--- config.mk ---
export PLATFORM = ihp-sg13g2
export DESIGN_NAME = req_encoder_q
export DESIGN_NICKNAME = d
export VERILOG_FILES = /design/src/rtl/req_enc_pkg.sv /design/src/rtl/req_encoder_q_prio_enc.sv /design/src/rtl/req_encoder_q.sv
export SDC_FILE = /design/constraint.sdc
export NUM_CORES = 1
export LEC_CHECK = 0
export BUFFER_PORTS_ARGS = -buffer_cell sg13g2_buf_2
export CELL_PAD_IN_SITES_DETAIL_PLACEMENT = 0
export CELL_PAD_IN_SITES_GLOBAL_PLACEMENT = 1
export CORE_AREA = 18 18 81 84
export DETAILED_ROUTE_END_ITERATION = 10
export DIE_AREA = 0 0 99 102
export GPL_TIMING_DRIVEN = 0
export PLACE_DENSITY_LB_ADDON = 0.1
export SYNTH_ARGS = -nofsm -noshare
export SYNTH_HDL_FRONTEND = slang
export SYNTH_SLANG_ARGS = --single-unit
--- constraint.sdc ---
create_clock -name clk -period 1 [get_ports clk]
set_clock_uncertainty 0.2 [all_clocks]
set_input_delay 0.05 -clock clk [delete_from_list [all_inputs] [get_ports clk]]
set_output_delay 0.05 -clock clk [all_outputs]
set_load 0.01 [all_outputs]
--- src/rtl/req_enc_pkg.sv ---
// Shared constants and helpers for the request encoder: the default request
// count, the derived code width and a constant-foldable clog2.
package req_enc_pkg;

  function automatic int clog2(input int value);
    int result;
    int v;
    result = 0;
    v = value - 1;
    while (v > 0) begin
      result = result + 1;
      v = v >> 1;
    end
    return result;
  endfunction

  localparam int DEFAULT_N = 4;
  localparam int CODE_W    = clog2(DEFAULT_N);

endpackage

--- src/rtl/req_encoder_q_prio_enc.sv ---
// Combinational priority encoder: reports the index of the highest set bit of
// vec and whether any bit is set.
module prio_enc
  import req_enc_pkg::*;
#(
  parameter int N = DEFAULT_N,
  localparam int W = clog2(N)
) (
  input  logic [N-1:0] vec,
  output logic [W-1:0] idx,
  output logic         any
);

  // Ascending scan so the last (highest) set bit overwrites lower ones.
  always_comb begin
    idx = '0;
    for (int i = 0; i < N; i++) begin
      if (vec[i]) idx = W'(i);
    end
    any = |vec;
  end

endmodule

--- src/rtl/req_encoder_q.sv ---
// Queues one-hot request events as a pending bit set and presents them one at
// a time, highest index first, as binary codes on a valid/ready output slot.
module req_encoder_q
  import req_enc_pkg::*;
#(
  parameter int N = DEFAULT_N,
  localparam int W = clog2(N)
) (
  input  logic         clk,
  input  logic         rst,
  input  logic [N-1:0] req,
  output logic [W-1:0] out_code,
  output logic         out_valid,
  input  logic         out_ready,
  output logic [N-1:0] pending,
  output logic         overrun
);

  // Handshake: a code transfers on any rising edge where out_valid && out_ready.
  // While out_valid is high and out_ready low, out_code/out_valid are frozen.
  logic [N-1:0] pending_q, pending_d;
  logic [W-1:0] out_code_q, out_code_d;
  logic         out_valid_q, out_valid_d;
  logic         overrun_q, overrun_d;

  logic [N-1:0] cand;
  logic [N-1:0] clr_mask;
  logic [W-1:0] enc_idx;
  logic         enc_any;
  logic         load;

  assign cand = pending_q | req;

  prio_enc #(.N(N)) u_prio_enc (
    .vec (cand),
    .idx (enc_idx),
    .any (enc_any)
  );

  always_comb begin
    load        = !out_valid_q || out_ready;
    clr_mask    = {{(N-1){1'b0}}, 1'b1} << enc_idx;
    pending_d   = cand;
    out_code_d  = out_code_q;
    out_valid_d = out_valid_q;
    // A req bit landing on an already-pending bit is merged, even if that bit
    // is the one being moved into the slot this cycle.
    overrun_d   = |(req & pending_q);
    if (load) begin
      if (enc_any) begin
        out_code_d  = enc_idx;
        out_valid_d = 1'b1;
        pending_d   = cand & ~clr_mask;
      end else begin
        out_valid_d = 1'b0;
      end
    end
  end

  always_ff @(posedge clk) begin
    if (rst) begin
      pending_q   <= '0;
      out_code_q  <= '0;
      out_valid_q <= 1'b0;
      overrun_q   <= 1'b0;
    end else begin
      pending_q   <= pending_d;
      out_code_q  <= out_code_d;
      out_valid_q <= out_valid_d;
      overrun_q   <= overrun_d;
    end
  end

  assign out_code  = out_code_q;
  assign out_valid = out_valid_q;
  assign pending   = pending_q;
  assign overrun   = overrun_q;

endmodule

==> After elaboration in Yosys (flattened, before gate mapping) <==
Index checks and enable logic that the tools add are counted.
{ "word_totals": {"wordCells": 20, "ff_bits": 8} }
{ "classes": {"mux": 6, "shift": 1, "bitwise_logic": 4, "n_reduce_logical": 5} }
{ "op_table": {"columns": ["cell", "n"], "rows": [
  ["$and A4 B4 Y4", 2],
  ["$mux W4", 2],
  ["$reduce_or A4 Y1", 2],
  ["$mux W2", 2],
  ["$not A4 Y4", 1],
  ["$or A4 B4 Y4", 1],
  ["$shl A1 B2 Y4 const A", 1],
  ["$mux W1", 2],
  ["$reduce_and A2 Y1", 1],
  ["$logic_not A1 Y1", 1],
  ["$logic_or A1 B1 Y1", 1]
]} }

==> Logic depth before layout (Yosys ltp) <==
Gate-level depths: netlist of run 1.
{ "depth": {"ltp_word": 9, "mapped_depth": 3, "ltp_nobuf": 3} }

==> Cells and area by module <==
Synthesis of run 1 repeated with hierarchy kept, for this count alone.
{ "unflattened": {"hier_cells": 41, "hier_area_um2": 698.5} }
{ "modules_own_cells": {"columns": ["mod", "cells_per_inst", "area_per_inst_um2", "instances"], "rows": [
  ["req_encoder_q", 37, 658.6, 1],
  ["prio_enc", 4, 39.9, 1]
]} }

==> Least setup slack after synthesis of run 1 <==
Ideal clock, no wire load.
{ "synth_timing": {"kind": "reg-to-reg", "from": "register pending_q[0] (netlist: pending[0])", "to": "register out_code_q[1] (netlist: out_code[1])", "setup_time_ps": 120, "arrival_ps": 590, "stages_incl_launch_ff": 4, "period_less_slack_ps": 910, "path_slack_ps": 90, "n_path_buf": 0, "path_cell_list": "dfrbpq_1 or4_1 a21o_1 a21oi_2"} }
{ "synth_via": {"elab_chain_cells": 3} }
{ "synth_rtl": {"columns": ["item", "line_no", "rtl"], "rows": [
  ["start: declaration", "req_encoder_q.sv:21", "logic [N-1:0] pending_q, pending_d;"],
  ["start signal: assignment", "req_encoder_q.sv:67", "pending_q <= pending_d;"],
  ["$or A4 B4 Y4", "req_encoder_q.sv:32", "assign cand = pending_q | req;"],
  ["$reduce_or A4 Y1", "req_encoder_q_prio_enc.sv:20", "any = |vec;"],
  ["$reduce_and A2 Y1 (no source line)", null, null],
  ["end signal: assignment", "req_encoder_q.sv:68", "out_code_q <= out_code_d;"],
  ["end: declaration", "req_encoder_q.sv:22", "logic [W-1:0] out_code_q, out_code_d;"]
]} }
No other way between the ends.
A chain may end at the register's enable or synchronous reset.

==> Worst setup path after layout of run 1 <==
{ "layout_timing": {"from": "register pending_q[3] (netlist: pending[3])", "to": "register out_code_q[0] (netlist: out_code[0])"} }
{ "layout_via": {"elab_chain_cells": 3} }
{ "layout_rtl": {"columns": ["item", "line_no"], "rows": [
  ["$or A4 B4 Y4 *", "req_encoder_q.sv:32"],
  ["$reduce_or A4 Y1", "req_encoder_q_prio_enc.sv:20"],
  ["$reduce_and A2 Y1 (no source line)", null]
]} }
Mark *: on every way between the ends. The rest lies on a longest branch, timed or not.

==> flow_metrics.env, run 1 <==
export IMPL_area_delta_synth_final_pct=39.4
export IMPL_yosysTopAreaCellShare_pct=58.7
export IMPL_max_slew_margin_pct=93.8
export IMPL_setup_viol=0
export IMPL_die_area_um2=10100
export IMPL_drt_iter0_markers=35
export IMPL_drv_slew=0
export IMPL_rr_worst_depth=3
export IMPL_min_period_ns=0.947
export IMPL_synthMostInstantiatedCell="dfrbpq_1"
export IMPL_cpPeakStageDelay_ns=0.20
export IMPL_layout_drive_gt1_share_pct=34.9
export IMPL_outcome="complete, but fails checks"
export IMPL_wl_metal4_um=7
export IMPL_crit_fanout=4
export IMPL_antenna_found_initial=0
export IMPL_cts_setup_buffers=0
export IMPL_ctsHtreeMaxLevel=1
export IMPL_hold_worst_slack_ns=-0.100
export IMPL_yosys_warnings=1
export IMPL_whs_endpoint="pending[3]"
export IMPL_drv_fanout=0
export IMPL_min_path_type="in2reg"
export IMPL_maxCapViolations=0
export IMPL_hold_depth=4
export IMPL_clkTransAtPathRegs_ns=0.05
export IMPL_wl_metal2_um=816
export IMPL_clock_latency_ns=0.15
export IMPL_r2r_setup_slack_ns=0.05
export IMPL_worstHoldStart="out_ready"
export IMPL_syn_area_per_cell_um2=18.5
export IMPL_grt_pass1_wl_um=2260
export IMPL_synth_seq_area_share_pct=58.7
export IMPL_r2r_start="pending[3]"
export IMPL_nets=72
export IMPL_die_y_um=102
export IMPL_ys_top_cells_by_count="dfrbpq_1 (8), a21oi_1 (4), nor2_1 (4)"
export IMPL_syn_inst=36
export IMPL_gr_total_overflow=0
export IMPL_ir_drop_v=0.00243
export IMPL_ys_flop_type="dfrbpq_1"
export IMPL_powerDensity_nw_per_um2=724
export IMPL_rsz0062_at_grt="yes"
export IMPL_worstPathArrival_ns=0.77
export IMPL_clockBufferDepth=2
export IMPL_worstPathRequired_ns=0.83
export IMPL_path_buf_inv=0
export IMPL_num_antenna_cells=0
export IMPL_ys_ff_latch=8
export IMPL_port_buffers=14
export IMPL_grt_pass1_vias=350
export IMPL_fmax_ghz=1.06
export IMPL_path_class="reg2reg"
export IMPL_tritoncts="built"
export IMPL_die_w_um=99
export IMPL_rows=17
export IMPL_cts_inserted_buffers=3
export IMPL_floorplan_initialDensity_pct=16.7
export IMPL_nWellTaps=0
export IMPL_p_leak_uw=0.194
export IMPL_core_region_area_um2=4010
export IMPL_worstReg2RegEnd="out_code[0]"
export IMPL_detail_route_first_pass_iterations=4
export IMPL_via_count=319
export IMPL_cp_end_kind="flop"
export IMPL_hold_buffers=3
export IMPL_crit_chain="or2_1, o21ai_1, a221oi_1"
export IMPL_routed_wl_um=1440
export IMPL_drc_errors=0
export IMPL_yosys_area_top_type="dfrbpq_1"
export IMPL_gp_congestion=0.451
export IMPL_final_area_um2=931
export IMPL_syn_area_um2=668
export IMPL_final_hold_violation_count=7
export IMPL_crit_family="compound AO/OA/AOI/OAI gates"
export IMPL_ys_types=17
export IMPL_cp_slowest_cell="dfrbpq_1"
export IMPL_pin_count=15
export IMPL_violations="negative hold slack"
export IMPL_metal3_length_um=617
export IMPL_finalCritPeriodShare_pct=94.7
export IMPL_wl_per_cell_um=22.9
export IMPL_viasPerCell=5.06
export IMPL_fillCellCount=291
export IMPL_final_antenna_net_count=0
export IMPL_start_kind="flop"
export IMPL_grt_max_degree=9
export IMPL_synth_area_leaders="dfrbpq_1 (59%), a21oi_1 (5.4%), nor2_1 (4.3%), or2_1 (4.1%), nor4_2 (3.3%)"
export IMPL_place_area_um2=846
export IMPL_clockRootBuffer="buf_2"
export IMPL_cts_sink_count=8
export IMPL_worst_slew_pin_slew_ns=0.154
export IMPL_grt_use_total_pct=2.17
routing by layer:
| metal | vias up | part of all wire, % | global-route usage, % |
|---|---|---|---|
| Metal2 | 134 | 57 | 5.55 |
| Metal5 | - | 0 | 0 |
| Metal1 | 183 | - | - |
| Metal4 | 0 | 0.49 | 0 |
| Metal3 | 2 | 43 | 3.34 |
worst max-delay path by stage:
stage / slack (ns) / to / cells past startpoint / start
after floorplan: 0.09 / out_code[1] / 3 / pending[0]
after global placement: 0.03 / out_code[0] / 3 / out_valid
after global routing: -0.006 / out_code[0] / 3 / pending[3]
final: 0.05 / out_code[0] / 3 / pending[3]
after CTS: 0.01 / out_code[0] / 3 / out_valid
after detailed placement: 0.03 / out_code[0] / 3 / out_valid
cell usage in the layout, fill, tap and decap left out, drive strengths merged, types with 2 or more instances in the layout:
| master | count |
|---|---|
| a22oi | 2 |
| nand2b | 2 |
| nor3 | 2 |
| tiehi | 8 |
| dlygate4sd3 | 3 |
| nor2 | 4 |
| dfrbpq | 8 |
| or2 | 3 |
| buf | 17 |
| a21oi | 5 |
| o21ai | 2 |
what timing repair did:
action                                 4_1_cts  5_1_grt
setup endpoints to repair                    0        2
gates resized for setup                      0        3
endpoints found under the hold margin        8        6
sequential cells by signal, summed over array words and instances (netlist names):
| register | cells |
|---|---|
| pending | 4 |
| overrun | 1 |
| out_valid | 1 |
| out_code | 2 |
layout make-up:
cell class | instances | area (µm²) | share of cell area, %
Tie cell | 8 | 58.1 | 6.24
Multi-Input combinational cell | 26 | 270 | 29.0
Clock buffer | 3 | 27.2 | 2.92
Timing Repair Buffer | 17 | 176 | 18.9
Sequential cell | 8 | 394 | 42.3
Inverter | 1 | 5.44 | 0.585
cell families (layout without fill, tap and decap cells):
logic type / Yosys count / count (layout) / synth area share [%]
other: 1 / 8 / 1.09
AND/OR/NAND/NOR: 15 / 15 / 21.7
AO/OA/AOI/OAI: 11 / 11 / 17.7
buffers and inverters: 1 / 21 / 0.815
flip-flops: 8 / 8 / 58.7
per-stage QoR:
stage | power, µW | cells | utilization (%) | worst slack [ns] | TNS, ns
after floorplan | 504 | 43 | - | 0.0903 | 0
after global placement | 543 | 57 | 21.1 | 0.0275 | 0
after detailed placement | 542 | 57 | 21.1 | 0.0297 | 0
after CTS | 681 | 63 | 23.0 | 0.0101 | 0
after global routing | 709 | 63 | 23.2 | -0.00571 | -0.0112
final | 674 | 63 | 23.2 | 0.0528 | 0
report_power, final:
part / switching (µW) / internal, µW / total, µW
sequential: 8.28 / 455 / 463
clock: 71.2 / 59.4 / 131
combinational: 41.1 / 39.6 / 80.7
worst reg2reg max path: cells and delay by family (launching register included):
kind            cells  stage delay (ns)
compound gates      2             0.26
simple gates        1             0.16
flops               1             0.20
Power figures use the tool's default switching activity.
==> inputs of run 2 (changes only) <==
--- a/config.mk
+++ b/config.mk
@@ -15,4 +15,5 @@
 export PLACE_DENSITY_LB_ADDON = 0.1
 export SYNTH_ARGS = -nofsm -noshare
 export SYNTH_HDL_FRONTEND = slang
+export SYNTH_HIERARCHICAL = 1
 export SYNTH_SLANG_ARGS = --single-unit
==> flow_metrics.env, run 2 <==
export IMPL_die_w_um=99
export IMPL_antenna_found_initial=0
export IMPL_ir_drop_v=0.00361
export IMPL_layout_drive_gt1_share_pct=31.6
export IMPL_ys_ff_latch=8
export IMPL_maxCapViolations=0
export IMPL_min_period_ns=1.15
export IMPL_synth_seq_area_share_pct=56.1
export IMPL_port_buffers=14
export IMPL_clock_latency_ns=0.15
export IMPL_yosysTopAreaCellShare_pct=56.1
export IMPL_rows=17
export IMPL_wl_metal4_um=5
export IMPL_metal3_length_um=670
export IMPL_drc_errors=0
export IMPL_ys_flop_type="dfrbpq_1"
export IMPL_powerDensity_nw_per_um2=685
export IMPL_synth_area_leaders="dfrbpq_1 (56%), a21oi_1 (7.8%), or2_1 (6.5%), and3_1 (3.6%), inv_1 (3.1%)"
export IMPL_setup_viol=7
export IMPL_syn_area_um2=699
export IMPL_floorplan_initialDensity_pct=17.4
export IMPL_worstPathArrival_ns=0.99
export IMPL_p_total_uw=703
export IMPL_clkTransAtPathRegs_ns=0.06
export IMPL_drt_iter0_markers=18
export IMPL_gp_congestion=0.471
export IMPL_ctsHtreeMaxLevel=1
export IMPL_area_delta_synth_final_pct=46.8
export IMPL_final_antenna_net_count=0
export IMPL_worst_slew_pin_slew_ns=0.189
export IMPL_syn_inst=41
export IMPL_detail_route_first_pass_iterations=2
export IMPL_mostFrequentLayoutCells="buf_2 (17), buf_1 (9), tiehi (8), dfrbpq_1 (6), or2_1 (5)"
export IMPL_gr_total_overflow=0
export IMPL_clockRootBuffer="buf_2"
export IMPL_core_region_area_um2=4010
export IMPL_hold_buffers=2
export IMPL_start_kind="flop"
export IMPL_grt_max_degree=6
export IMPL_die_y_um=102
export IMPL_yosys_warnings=4
export IMPL_drv_fanout=0
export IMPL_die_area_um2=10100
export IMPL_via_count=363
export IMPL_nWellTaps=0
export IMPL_ys_types=16
export IMPL_grt_use_total_pct=2.37
export IMPL_nets=85
export IMPL_cp_end_kind="flop"
export IMPL_violations="negative hold slack, negative setup slack"
export IMPL_tns_ns=-0.840
export IMPL_syn_area_per_cell_um2=17.0
export IMPL_drv_slew=0
export IMPL_ys_top_cells_by_count="dfrbpq_1 (8), a21oi_1 (6), or2_1 (5)"
export IMPL_outcome="complete, but fails checks"
export IMPL_wl_metal2_um=897
export IMPL_cts_sink_count=8
export IMPL_max_slew_margin_pct=92.5
export IMPL_synthMostInstantiatedCell="dfrbpq_1"
export IMPL_hold_worst_slack_ns=-0.154
export IMPL_num_antenna_cells=0
export IMPL_crit_fanout=4
export IMPL_tritoncts="built"
export IMPL_grt_pass1_vias=396
export IMPL_min_path_type="in2reg"
export IMPL_viasPerCell=4.78
export IMPL_final_hold_violation_count=5
export IMPL_final_common_cell="buf_2"
export IMPL_cts_inserted_buffers=3
export IMPL_clockBufferDepth=2
export IMPL_grt_pass1_wl_um=2400
export IMPL_fmax_ghz=0.873
export IMPL_rsz0062_at_grt="yes"
export IMPL_largest_reg_flops=4
export IMPL_worst_slack_ns=-0.146
export IMPL_finalCritPeriodShare_pct=115
export IMPL_routed_wl_um=1570
export IMPL_pin_count=15
export IMPL_hpwl_um=1180
export IMPL_p_leak_uw=0.186
export IMPL_yosys_area_top_type="dfrbpq_1"
export IMPL_path_class="reg2reg"
export IMPL_worstPathRequired_ns=0.84
export IMPL_wl_per_cell_um=20.7
[run 2: cell types whose count changed after synthesis, sizes merged]
cell,before,now
or2,3,5
nand4,0,2
nand3,0,2
a21oi,5,6
and3,0,2
inv,1,4
nor2,4,0
nor3,2,1
a221oi,1,0
nand2,1,2
or3,0,1
or4,1,0
nand2b,2,1
nor4,1,0
[run 2: area by class of cell]
class	instances	area (µm²)
fillers	302	2980
inverters	4	23.6
repair buffers	25	225
tie cells	8	58.1
multi-input cells	28	296
clock buffers	3	27.2
flip-flops and latches	8	396
[run 2: worst paths after layout]
kind | start | endpoint | slack, ns | cells after the start
worst min-delay path | rst | overrun | -0.15 | 2
worst min register to register | out_code[0] | out_code[0] | 0.11 | 2
worst max register to register | pending[2] | pending[1] | -0.15 | 6
worst max-delay path | pending[2] | pending[1] | -0.15 | 6
[run 2: through the flow]
step / std cells / cell area, µm² / setup WS, ns / utilization (%)
5_1_grt: 76 / 1030 / -0.201 / 25.6
4_1_cts: 74 / 992 / -0.134 / 24.8
2_1_floorplan: 48 / 755 / -0.122 / -
3_3_place_gp: 62 / 882 / -0.252 / 22.0
3_5_place_dp: 62 / 882 / -0.226 / 22.0
6_report: 76 / 1030 / -0.146 / 25.6
[run 2: power breakdown]
group          switching, µW  internal (µW)
Clock                   77.1           59.6
Sequential              7.10            460
Combinational           49.4           49.6
[run 2: worst max-delay path: stages, from the launching register on]
cell,delay (ns)
dfrbpq_2,0.19
or2_1,0.11
or2_1,0.11
or3_1,0.18
buf_1,0.09
nand4_1,0.04
and3_1,0.12
[run 2: cell families after synthesis]
kind of cell / Yosys count / synth area share [%]
and+or+nand+nor: 17 / 24.4
buffers and inverters: 4 / 3.12
other: 1 / 1.04
DFF: 8 / 56.1
AOI/OAI and AO/OA: 11 / 15.3
[run 2: timing repair]
| item | 4_1_cts | 5_1_grt |
|---|---|---|
| pin swaps | 8 | 1 |
| endpoints found under the hold margin | 8 | 6 |
| endpoints found under the setup margin | 7 | 7 |
| resized for setup | 0 | 3 |
| setup buffers | 7 | 2 |
[run 2: layer usage]
metal,share of wire [%],vias up,GRT usage (%)
Metal1,-,212,-
Metal2,57,149,5.55
Metal5,0,-,0
Metal4,0.32,0,0
Metal3,43,2,4.05
